## src/rtl/multi_lane_car_counter.sv

```systemverilog
// Multi-lane ultrasonic car detector/counter with a read-and-clear NIOS register map.
// Each lane calibrates a base distance, then debounces car arrivals with hysteresis.

module multi_lane_car_counter_lane #(
    parameter int DIST_W       = 32,
    parameter int COUNT_W      = 16,
    parameter int DEBOUNCE     = 3,
    parameter int THRESH_SHIFT = 1,
    parameter int HYST_SHIFT   = 3
) (
    input  logic               clk,
    input  logic               reset,
    input  logic               calibrate,
    input  logic [DIST_W-1:0]  distance,
    input  logic               distance_ready,
    input  logic               clear,
    output logic               car,
    output logic               calibrated,
    output logic [COUNT_W-1:0] count
);
    localparam int DB_W = (DEBOUNCE > 1) ? $clog2(DEBOUNCE + 1) : 1;

    typedef enum logic [1:0] {IDLE, CAL, RUN} state_t;
    state_t state, state_next;

    logic [DIST_W-1:0] base, thr;
    logic [DIST_W:0]   rel;
    logic [DB_W-1:0]   dbc;
    logic              evaluate, qualify, db_done, arrive;

    assign thr      = base >> THRESH_SHIFT;
    assign rel      = {1'b0, thr} + {1'b0, base >> HYST_SHIFT};
    assign evaluate = (state == RUN) && distance_ready && !calibrate;
    // The qualifying side flips with car state, which is what creates the hysteresis band.
    assign qualify  = car ? ({1'b0, distance} >= rel) : (distance < thr);
    assign db_done  = (dbc == DB_W'(DEBOUNCE - 1));
    assign arrive   = evaluate && qualify && db_done && !car;

    always_ff @(posedge clk) begin
        if (reset) state <= IDLE;
        else       state <= state_next;
    end

    always_comb begin
        state_next = state;
        case (state)
            IDLE:    if (calibrate) state_next = CAL;
            CAL:     if (distance_ready && distance != '0) state_next = RUN;
            RUN:     if (calibrate) state_next = CAL;
            default: state_next = IDLE;
        endcase
    end

    always_comb begin
        calibrated = (state == RUN);
    end

    always_ff @(posedge clk) begin
        if (reset) begin
            base <= '0;
            car  <= 1'b0;
            dbc  <= '0;
        end else begin
            if (state == CAL && distance_ready && distance != '0) base <= distance;
            if (state == RUN && calibrate) begin
                car <= 1'b0;
                dbc <= '0;
            end else if (evaluate) begin
                if (!qualify) begin
                    dbc <= '0;
                end else if (db_done) begin
                    car <= !car;
                    dbc <= '0;
                end else begin
                    dbc <= dbc + 1'b1;
                end
            end
        end
    end

    // A clear coinciding with an arrival leaves 1 so the arrival is not lost.
    always_ff @(posedge clk) begin
        if (reset)                    count <= '0;
        else if (clear)               count <= COUNT_W'(arrive);
        else if (arrive && count != '1) count <= count + 1'b1;
    end
endmodule

module multi_lane_car_counter #(
    parameter int          NUM_LANES    = 4,
    parameter int          DIST_W       = 32,
    parameter int          COUNT_W      = 16,
    parameter logic [15:0] BASE_ADDR    = 16'h0900,
    parameter int          DEBOUNCE     = 3,
    parameter int          THRESH_SHIFT = 1,
    parameter int          HYST_SHIFT   = 3
) (
    input  logic                           clk,
    input  logic                           reset,
    input  logic [NUM_LANES-1:0]           calibrate,
    input  logic [NUM_LANES*DIST_W-1:0]    distance,
    input  logic [NUM_LANES-1:0]           distance_ready,
    input  logic [15:0]                    address,
    input  logic                           io_select,
    output logic [31:0]                    read_data,
    output logic [NUM_LANES-1:0]           car,
    output logic [NUM_LANES-1:0]           calibrated,
    output logic [NUM_LANES*COUNT_W-1:0]   car_count
);
    localparam logic [13:0] CAR_WORD = 14'(NUM_LANES);
    localparam logic [13:0] CAL_WORD = 14'(NUM_LANES + 1);

    logic [NUM_LANES-1:0][COUNT_W-1:0] cnt;
    logic [NUM_LANES-1:0]              lane_hit;
    logic [15:0]                       offset;
    logic [31:0]                       rd_next;

    assign offset    = address - BASE_ADDR;
    assign car_count = cnt;

    always_comb begin
        rd_next  = '0;
        lane_hit = '0;
        if (offset[1:0] == 2'b00) begin
            for (int i = 0; i < NUM_LANES; i++) begin
                if (offset[15:2] == 14'(i)) begin
                    rd_next[COUNT_W-1:0] = cnt[i];
                    lane_hit[i]          = 1'b1;
                end
            end
            if (offset[15:2] == CAR_WORD) rd_next[NUM_LANES-1:0] = car;
            if (offset[15:2] == CAL_WORD) rd_next[NUM_LANES-1:0] = calibrated;
        end
    end

    always_ff @(posedge clk) begin
        if (reset)          read_data <= '0;
        else if (io_select) read_data <= rd_next;
    end

    for (genvar i = 0; i < NUM_LANES; i++) begin : g_lane
        multi_lane_car_counter_lane #(
            .DIST_W      (DIST_W),
            .COUNT_W     (COUNT_W),
            .DEBOUNCE    (DEBOUNCE),
            .THRESH_SHIFT(THRESH_SHIFT),
            .HYST_SHIFT  (HYST_SHIFT)
        ) u_lane (
            .clk           (clk),
            .reset         (reset),
            .calibrate     (calibrate[i]),
            .distance      (distance[i*DIST_W +: DIST_W]),
            .distance_ready(distance_ready[i]),
            .clear         (io_select && lane_hit[i]),
            .car           (car[i]),
            .calibrated    (calibrated[i]),
            .count         (cnt[i])
        );
    end
endmodule

```

## config.mk

```make
export PLATFORM = asap7
export DESIGN_NAME = multi_lane_car_counter
export DESIGN_NICKNAME = d
export VERILOG_FILES = /design/src/rtl/multi_lane_car_counter.sv
export SDC_FILE = /design/constraint.sdc
export NUM_CORES = 1
export LEC_CHECK = 0
export ABC_AREA = 0
export BUFFER_PORTS_ARGS = -buffer_cell BUFx2_ASAP7_75t_R
export CORE_UTILIZATION = 60
export CORNER = TC
export DETAILED_ROUTE_END_ITERATION = 8
export PLACE_DENSITY_LB_ADDON = 0.08
export SLEW_MARGIN = 25
export SYNTH_ARGS = -nofsm -noshare
export SYNTH_HDL_FRONTEND = slang
export SYNTH_SLANG_ARGS = --single-unit
export TNS_END_PERCENT = 1
```

## constraint.sdc

```tcl
# times in ps, capacitances in fF
create_clock -name clk -period 770 [get_ports clk]
set_input_delay 115.5 -clock clk [delete_from_list [all_inputs] [get_ports clk]]
set_output_delay 115.5 -clock clk [all_outputs]
set_load 2 [all_outputs]
```

==> impl_metrics.toml, run 1 <==
[clock_network]
ctsHoldBuffers = 0
cts_tree = "built"
clock-sinks = 224
cts_htree_levels = 1
clk_pin_slew_ps = 17
clk_latency_ps = 90
cts_setup_buffers = 0
post_cts_resized = 0
root_buffer = "BUFx8"
cts-root-to-sink-buffers = 3
cts_buffers = 17

[floorplan]
die_area_um2 = 752
rows = 93
core_area_um2 = 637
die_y_um = 27.4
die_x_um = 27.4
initial_core_util_pct = 60.9
ios = 259

[run_status]
status = "complete, no violations"

[sta]
fin_crit_ps = 612
setup_ws_ps = 158
clock_skew_ps = 8.21
fin_tns_setup_ps = 0
hold_viol_final = 0
maxSlewHeadroom_pct = 31.3
slew_violations = 0
rsz0062_at_grt = "no"
worst_pin_slew_ps = 220
setup_violations = 0
max_freq_ghz = 1.64
min_period_over_period_pct = 79.4

[global_routing]
grt_pass1_wl_mm = 14.3
gr-usage-all-layers_pct = 14.2
grt_pass1_vias = 27800
grt-ovfl-total = 0
grt_max_degree = 104

[layout]
syn2layout_area_growth_pct = 2.84
final_cells = 3583
final_area_um2 = 399
drive_gt1_share_pct = 41.6
antenna_cells = 0
fillers = 3535
nets = 3498

[routing]
route.m3.wl_mm = 4.40
first_pass_iters = 4
wl_m2_mm = 3.49
ant_nets = 0
wl_m4_mm = 1.15
wire_per_inst_um = 2.61
viasPerCell = 8.87
via_count = 31800
drc = 0
routed_wl_mm = 9.36
drtIter0Drc = 831

[synth]
synth-seq-area-share_pct = 16.8
syn_area_per_cell_um2 = 0.115
synth_seq_cells = 224
synth.most_common_cell = "AO21x1"
ys.flop_type = "DFFHQNx1"
yosysWarnings = 1
async_reset_ff_share_pct = 0
synth_area_leaders = "DFFHQNx1 17%, XNOR2x2 9.3%, AO21x1 8.4%, OA211x2 6.2%, XOR2x2 6.1%"
syn_inst = 3358
yosysTopAreaCell = "DFFHQNx1"
post_synth_instance_area_um2 = 388
synthTopCellsByCount = "371 x AO21x1, 280 x BUFx2, 266 x INVx1, 227 x OR3x1"
synth.distinct_cells = 47
synth_top_area_share_pct = 16.8

[min_path]
holdPathEnd = "g_lane[2].u_lane.dbc[1]"
worstHoldStart = "calibrate[2]"
hp-class = "in -> reg"
hold_path_depth = 3

[critical_path]
crit_slowest_cell = "DFFHQNx1"
critPathCaptureType = "flop"
crit_chain = "OR2x2 > FAx1 > INVx1 > AO221x1 > AO21x1 > AO21x1 > OA211x2 > OA211x2 > XOR2x2 > XOR2x2 > AND4x1 > AND4x1 > OA22x2 > AO21x1 > AND4x1 > OA21x2"
reg2reg_depth = 16
crit_type = "reg -> reg"
critical_path_buf_inv_count = 1
cp.required_ps = 845
critPathMaxStageDelay_ps = 87
critPathArrivalTime_ps = 687
crit-reg2reg-capture = "g_lane[1].u_lane.dbc[1]"
cp_max_fo = 11
start_kind = "flop"
r2r_setup_slack_ps = 158
timing.rr.start = "g_lane[1].u_lane.base[3]"
cp_top_family = "compound AO/OA/AOI/OAI gates"

[placed_design]
numPlacedInstances = 3551
dpl-instance-area_um2 = 391
io_buffer_count = 242
place_congestion = 0.615
dp_hpwl_mm = 7.09
place_ws_ps = 156

[flow_run]
max_cap_viol_count = 0

[power]
vdd_drop_max_v = 0.00183
leakage_nw = 366
powerDensity_mw_per_mm2 = 2730
metrics by stage:
step           total power, mW  util [%]  hold slack (ps)
2_1_floorplan            0.734         -             56.8
3_3_place_gp             0.767      61.3             60.4
3_5_place_dp             0.772      61.3             60.6
4_1_cts                   1.09      62.5             56.2
5_1_grt                   1.12      62.6             56.3
6_report                  1.09      62.6             60.0
layout make-up:
class | count | area (um^2) | share of cell area, %
timing repair buffer | 253 | 19.2 | 4.81
tap | 233 | 6.79 | 1.70
inverter | 267 | 11.7 | 2.94
clock inverter | 9 | 1.53 | 0.384
clock buffer | 21 | 5.89 | 1.48
sequential | 224 | 65.3 | 16.4
multi-input combinational | 2560 | 288 | 72.1
tie | 16 | 0.700 | 0.175
cell usage in the layout (no fill, tap or decap), types with 5 or more instances in the layout:
master / n
AO21x1: 371
INVx1: 265
BUFx2: 242
OR3x1: 227
XNOR2x2: 224
DFFHQNx1: 224
OA211x2: 205
NAND2x1: 194
OA21x2: 153
XOR2x2: 147
AND2x2: 131
MAJx2: 101
AO22x1: 93
OR2x2: 89
AND3x1: 86
AO32x1: 76
OR4x1: 66
NOR2x1: 62
AO221x1: 56
OAI21x1: 54
AOI21x1: 41
AND4x1: 32
OR5x1: 29
OA22x2: 18
TIELOx1: 16
BUFx16f: 16
AOI22x1: 14
AND5x1: 14
OA31x2: 12
OA222x2: 9
NOR3x1: 8
AO211x2: 7
AOI211x1: 7
BUFx3: 7
NAND3x1: 6
OAI22x1: 5
registers in the layout (all words and copies together), names as in the netlist:
signal and flops:
g_lane.u_lane.dbc 8, g_lane.u_lane.car 4, g_lane.u_lane.state 8, g_lane.u_lane.base 124
read_data 16, g_lane.u_lane.count 64
worst register-to-register path, stage delays in order, from the launching register on:
cell,delay [ps]
DFFHQNx1,87
OR2x2,43
FAx1,21
INVx1,34
AO221x1,40
AO21x1,28
AO21x1,37
OA211x2,42
OA211x2,34
XOR2x2,30
XOR2x2,34
AND4x1,34
AND4x1,31
OA22x2,22
AO21x1,23
AND4x1,34
OA21x2,22
kinds of logic (layout without fill, tap and decap cells):
logic type / Yosys count / in the layout / synth area share [%]
simple gates: 949 / 949 / 22.4
buf+inv: 573 / 550 / 8.96
flops: 224 / 224 / 16.8
xor+xnor: 372 / 372 / 15.4
fa+ha+maj: 105 / 105 / 3.63
compound gates: 1134 / 1134 / 32.8
other cells: 1 / 16 / 0.0113
per-layer routing:
layer	vias to the layer above	track usage (%)
M1	12000	-
M2	17400	34.7
M3	2140	27.7
M4	229	3.51
M5	2	2.91
M6	0	0
M7	-	0
worst max path at each step:
stage | start | end | slack (ps) | depth (start not counted)
2_1_floorplan | g_lane[1].u_lane.base[3] | g_lane[1].u_lane.dbc[0] | 205 | 17
3_3_place_gp | distance[0] | g_lane[0].u_lane.count[12] | 160 | 15
3_5_place_dp | distance[0] | g_lane[0].u_lane.count[12] | 156 | 15
4_1_cts | g_lane[1].u_lane.base[3] | g_lane[1].u_lane.dbc[1] | 161 | 16
5_1_grt | g_lane[1].u_lane.base[3] | g_lane[1].u_lane.dbc[1] | 144 | 16
6_report | g_lane[1].u_lane.base[3] | g_lane[1].u_lane.dbc[1] | 158 | 16
report_power, final:
| part | leakage [nW] | total (mW) | switching [mW] | internal, mW |
|---|---|---|---|---|
| sequential | 49.5 | 0.421 | 0.0581 | 0.363 |
| clock | 10.6 | 0.324 | 0.154 | 0.170 |
| combinational | 306 | 0.345 | 0.146 | 0.199 |
| total | 366 | 1.09 | 0.357 | 0.732 |
Power figures use the tool's default switching activity.
==> run 2, diff against run 1 <==
--- a/config.mk
+++ b/config.mk
@@ -7,7 +7,7 @@
 export LEC_CHECK = 0
 export ABC_AREA = 0
 export BUFFER_PORTS_ARGS = -buffer_cell BUFx2_ASAP7_75t_R
-export CORE_UTILIZATION = 60
+export CORE_UTILIZATION = 56
 export CORNER = TC
 export DETAILED_ROUTE_END_ITERATION = 8
 export PLACE_DENSITY_LB_ADDON = 0.08
==> constraint.sdc (replaced) <==
# times in ps, capacitances in fF
create_clock -name clk -period 536 [get_ports clk]
set_input_delay 80.4 -clock clk [delete_from_list [all_inputs] [get_ports clk]]
set_output_delay 80.4 -clock clk [all_outputs]
set_load 2 [all_outputs]
==> run 2 against run 1 <==
The flow now finishes with violations (negative setup slack). Via count grew 3.2%. Sequential cell count is the same. Count of clock-buffer cells in the layout grew 4. Sequential share of layout area shrank 0.88 points. Total power grew 47%. Clock power grew 43%. First-iteration DRC count grew 17%. Worst setup slack lost 160 ps. Global-route usage shrank 0.22 points. Combinational power grew 72%. Critical path type unchanged. Largest cell class unchanged. Largest power group is now combinational cells.
==> impl_metrics.toml, run 2 (synthesis results as in run 1) <==
[routing]
route.m3.wl_mm = 4.77
wl_m2_mm = 3.65
wire_per_inst_um = 2.55
first_pass_iters = 6
wl_m4_mm = 1.04
ant_nets = 0
via_count = 32800
routed_wl_mm = 9.76
viasPerCell = 8.58
drc = 0
drtIter0Drc = 976

[layout]
largest_reg_flops = 124
fillers = 3814
final_cells = 3825
antenna_cells = 0
nets = 3731
post-route-util_pct = 61.3
final_area_um2 = 422
final_common_cell = "AO21x1"
top_register = "g_lane.u_lane.base"
syn2layout_area_growth_pct = 8.70
top_regs = "g_lane.u_lane.base x124, g_lane.u_lane.count x64, read_data x16"
most-common-layout-cells = "366 x AO21x1, 265 x INVx1, 245 x BUFx2"
drive_gt1_share_pct = 45.7

[clock_network]
cts_tree = "built"
cts_htree_levels = 1
clk_pin_slew_ps = 17
cts-root-to-sink-buffers = 3
cts_buffers = 16
clk_latency_ps = 88
clock-sinks = 224
root_buffer = "BUFx8"

[floorplan]
die_x_um = 28.3
initial_core_util_pct = 56.4
die_area_um2 = 802
die_y_um = 28.3
core_area_um2 = 687
ios = 259
rows = 97

[sta]
setup_ws_ps = -4.35
rsz0062_at_grt = "yes"
maxSlewHeadroom_pct = 37.4
clock_skew_ps = 9.01
min_period_over_period_pct = 101
slew_violations = 0
hold_ws_ps = 28.8
max_freq_ghz = 1.85
setup_violations = 3
hold_viol_final = 0
worst_pin_slew_ps = 200
fin_tns_setup_ps = -7.12
fin_crit_ps = 540

[global_routing]
grt_pass1_vias = 29200
grt_pass1_wl_mm = 14.8
gr-usage-all-layers_pct = 13.9
grt_max_degree = 72
grt-ovfl-total = 0

[power]
power.total_mw = 1.60
pwr-share-comb_pct = 37.1
p_int_mw = 1.10
vdd_drop_max_v = 0.00339
p_seq_share_pct = 34.1
powerDensity_mw_per_mm2 = 3810
leakage_nw = 414
swShare_pct = 31.5
p_sw_mw = 0.506
clkPwrFrac_pct = 28.8

[critical_path]
crit_type = "reg -> reg"
cp.required_ps = 607
critPathCaptureType = "flop"
critPathArrivalTime_ps = 611
start_kind = "flop"
cp_max_fo = 7

[placed_design]
dpl-instance-area_um2 = 413
place_congestion = 0.617
dp_hpwl_mm = 7.66
place_ws_ps = -8.38
io_buffer_count = 242
numPlacedInstances = 3791

[run_status]
violations = "negative setup slack"
status = "complete, but fails checks"

[min_path]
hp-class = "in -> reg"

[flow_run]
max_cap_viol_count = 0
==> run 2: changes by cell type in the layout (fill, tap and decap cells not counted), sizes merged <==
| cell | previous run | this run |
|---|---|---|
| INV | 274 | 269 |
| CKINVDC | 2 | 1 |
| BUF | 274 | 512 |
==> run 2: power by group through the flow <==
stage          Combinational [mW]  Clock (mW)  Sequential [mW]
3_3_place_gp                0.582           0            0.564
5_1_grt                     0.617       0.482            0.548
6_report                    0.595       0.462            0.548
2_1_floorplan               0.505           0            0.549
4_1_cts                     0.591       0.467            0.548
3_5_place_dp                0.589           0            0.564
==> run 2: cell type report <==
type / instances / area, um^2 / area share, %
clock buffer: 25 / 6.55 / 1.55
timing repair buffer: 487 / 41.5 / 9.84
sequential: 224 / 65.3 / 15.5
tap: 243 / 7.09 / 1.68
tie: 16 / 0.700 / 0.166
clock inverter: 3 / 0.583 / 0.138
inverter: 267 / 11.7 / 2.78
multi-input combinational: 2560 / 288 / 68.3
==> run 2: final timing paths <==
path	startpoint	to	slack (ps)	cells past startpoint
max	g_lane[2].u_lane.base[4]	g_lane[2].u_lane.dbc[1]	-4	14
min	calibrate[1]	g_lane[1].u_lane.dbc[0]	29	3
max reg2reg	g_lane[2].u_lane.base[4]	g_lane[2].u_lane.dbc[1]	-4	14
min reg2reg	g_lane[3].u_lane.count[9]	g_lane[3].u_lane.count[9]	64	1
==> run 2: timing repair <==
item | in CTS | in global routing
pin swaps | 23 | 16
setup endpoints to repair | 7 | 11
setup buffers | 4 | 2
hold buffers | 0 | 0
resized for setup | 3 | 6
==> run 2: worst max-delay path, stage by stage (launching register included) <==
cell and delay [ps]:
DFFHQNx1 53, BUFx6f 23, XNOR2x2 37, OR5x1 50, AO222x2 51, AO21x2 31
AO211x2 24, OA211x2 37, XNOR2x2 31, AND5x2 40, AND5x1 39, AND4x1 40
NOR3x1 19, OAI21x1 17, AND4x1 31
==> run 2: layer usage <==
metal / vias up / track usage, % / part of all wire [%]
M3: 2077 / 28.7 / 49
M7: - / 0 / 0
M5: 0 / 2.61 / 3.0
M6: 0 / 0 / 0
M1: 12500 / - / -
M2: 18100 / 33.1 / 37
M4: 187 / 3.11 / 11
==> run 3, diff against run 2 <==
--- a/config.mk
+++ b/config.mk
@@ -6,10 +6,10 @@
 export NUM_CORES = 1
 export LEC_CHECK = 0
 export ABC_AREA = 0
-export BUFFER_PORTS_ARGS = -buffer_cell BUFx2_ASAP7_75t_R
-export CORE_UTILIZATION = 56
+export CORE_UTILIZATION = 59
 export CORNER = TC
 export DETAILED_ROUTE_END_ITERATION = 8
+export DONT_BUFFER_PORTS = 1
 export PLACE_DENSITY_LB_ADDON = 0.08
 export SLEW_MARGIN = 25
 export SYNTH_ARGS = -nofsm -noshare
==> run 3 against run 2 <==
The run still ends with negative setup slack unresolved. Register-to-register slack got worse by 4 ps. Cell area shrank 4.0%. Critical endpoint is now g_lane[0].u_lane.car. Final cell count is 6.3% lower. Global-route usage rose by 0.66 points. Count of clock-buffer cells in the layout is 6 lower. First-iteration DRC count rose by 1.7%. Die area is 4.7% lower. Total power shrank 3.4%. Largest power group is now registers. Clock skew decreased by 0.052 ps. Clock power down 1%.
==> impl_metrics.toml, run 3 (synthesis results as in run 1) <==
[clock_network]
clk_pin_slew_ps = 18
cts_tree = "built"
clk_latency_ps = 89
cts-root-to-sink-buffers = 3
root_buffer = "BUFx8"
cts_htree_levels = 1
clock-sinks = 224
cts_buffers = 17

[critical_path]
cp.required_ps = 611
cp_max_fo = 9
start_kind = "flop"
critPathMaxStageDelay_ps = 53
critPathArrivalTime_ps = 620
critical_path_buf_inv_count = 2
crit_slowest_cell = "DFFHQNx1"
critPathCaptureType = "flop"
crit_chain = "BUFx3 > BUFx3 > OA31x2 > AO21x1 > OA21x2 > OA21x2 > OA31x2 > OA211x2 > OR4x1 > AND5x1 > OA211x2 > AND4x1 > AO221x1 > OAI21x1 > OR3x1 > AND3x2"
crit_type = "reg -> reg"
cp_top_family = "compound AO/OA/AOI/OAI gates"

[routing]
first_pass_iters = 4
wire_per_inst_um = 2.72
drc = 0
via_count = 31800
routed_wl_mm = 9.74
drtIter0Drc = 993
viasPerCell = 8.86
ant_nets = 0

[sta]
max_freq_ghz = 1.84
fin_crit_ps = 544
worst_pin_slew_ps = 207
setup_ws_ps = -8.49
setup_violations = 4
fin_tns_setup_ps = -19.9
min_period_over_period_pct = 102
slew_violations = 0
maxSlewHeadroom_pct = 35.2
clock_skew_ps = 8.96
hold_viol_final = 0
hold_ws_ps = 5.55
rsz0062_at_grt = "yes"

[placed_design]
numPlacedInstances = 3550
io_buffer_count = 0
place_congestion = 0.616
place_ws_ps = -9.11
dp_hpwl_mm = 7.62

[layout]
largest_reg_flops = 124
regArea_um2 = 65.3
final_common_cell = "AO21x1"
nets = 3498
top_regs = "g_lane.u_lane.base x124, g_lane.u_lane.count x64, read_data x16"
final_cells = 3585
most-common-layout-cells = "367 x AO21x1, 265 x INVx1, 227 x OR3x1"
drive_gt1_share_pct = 41.9
multi_input_area_um2 = 288
antenna_cells = 0
top_register = "g_lane.u_lane.base"
syn2layout_area_growth_pct = 4.35
fillers = 3654

[floorplan]
rows = 94
die_area_um2 = 764
die_y_um = 27.6
core_area_um2 = 650
initial_core_util_pct = 59.7
die_x_um = 27.6
ios = 259

[global_routing]
gr-usage-all-layers_pct = 14.6
grt-ovfl-total = 0
grt_max_degree = 91
grt_pass1_wl_mm = 14.7
grt_pass1_vias = 28000

[flow_run]
max_cap_viol_count = 0

[run_status]
violations = "negative setup slack"
status = "complete, but fails checks"

[power]
leakage_nw = 393
powerDensity_mw_per_mm2 = 3830
power.total_mw = 1.55
vdd_drop_max_v = 0.00355

[min_path]
hp-class = "in -> reg"
[run 3: final cells by class]
cell class,instances,area share (%)
sequential,224,16.1
timing repair buffer,253,6.06
multi-input combinational,2560,71.1
tap,236,1.70
clock buffer,19,1.40
clock inverter,10,0.494
inverter,267,2.90
tie,16,0.173
[run 3: path summary, 6_finish.rpt]
check	slack [ps]	end	startpoint	depth (start not counted)
worst max-delay path	-8	g_lane[0].u_lane.car	g_lane[0].u_lane.base[3]	16
worst min-delay path	6	g_lane[3].u_lane.base[16]	distance[112]	1
worst max register to register	-8	g_lane[0].u_lane.car	g_lane[0].u_lane.base[3]	16
worst min register to register	62	g_lane[3].u_lane.count[9]	g_lane[3].u_lane.count[9]	1
[run 3: timing repair]
action                                  4_1_cts  5_1_grt
cloned                                        0        0
gates resized for setup                       0        8
endpoints found under the setup margin        4       16
hold buffers                                  2        2
pin swaps                                    17       17
setup buffers                                 1        1
endpoints found under the hold margin        17        2
[run 3: per-stage QoR]
stage               cell area (um^2)  util [%]
CTS                              404      62.2
global route                     405      62.3
detailed placement               396      61.0
floorplan                        389         -
finish                           405      62.3
global placement                 396      61.0
[run 3: report_power, final]
group	switching [mW]	total, mW	internal [mW]
sequential	0.0261	0.547	0.521
clock	0.217	0.456	0.239
combinational	0.242	0.547	0.305
[run 3: per-layer routing]
layer  wire length, um  vias to the layer above  track usage, %
M1                   -                    12000               -
M2                3400                    17300            32.9
M3                4670                     2186            29.5
M4                1320                      255            5.36
M5                 349                        4            3.18
M6                   4                        0               0
M7                   0                        -               0
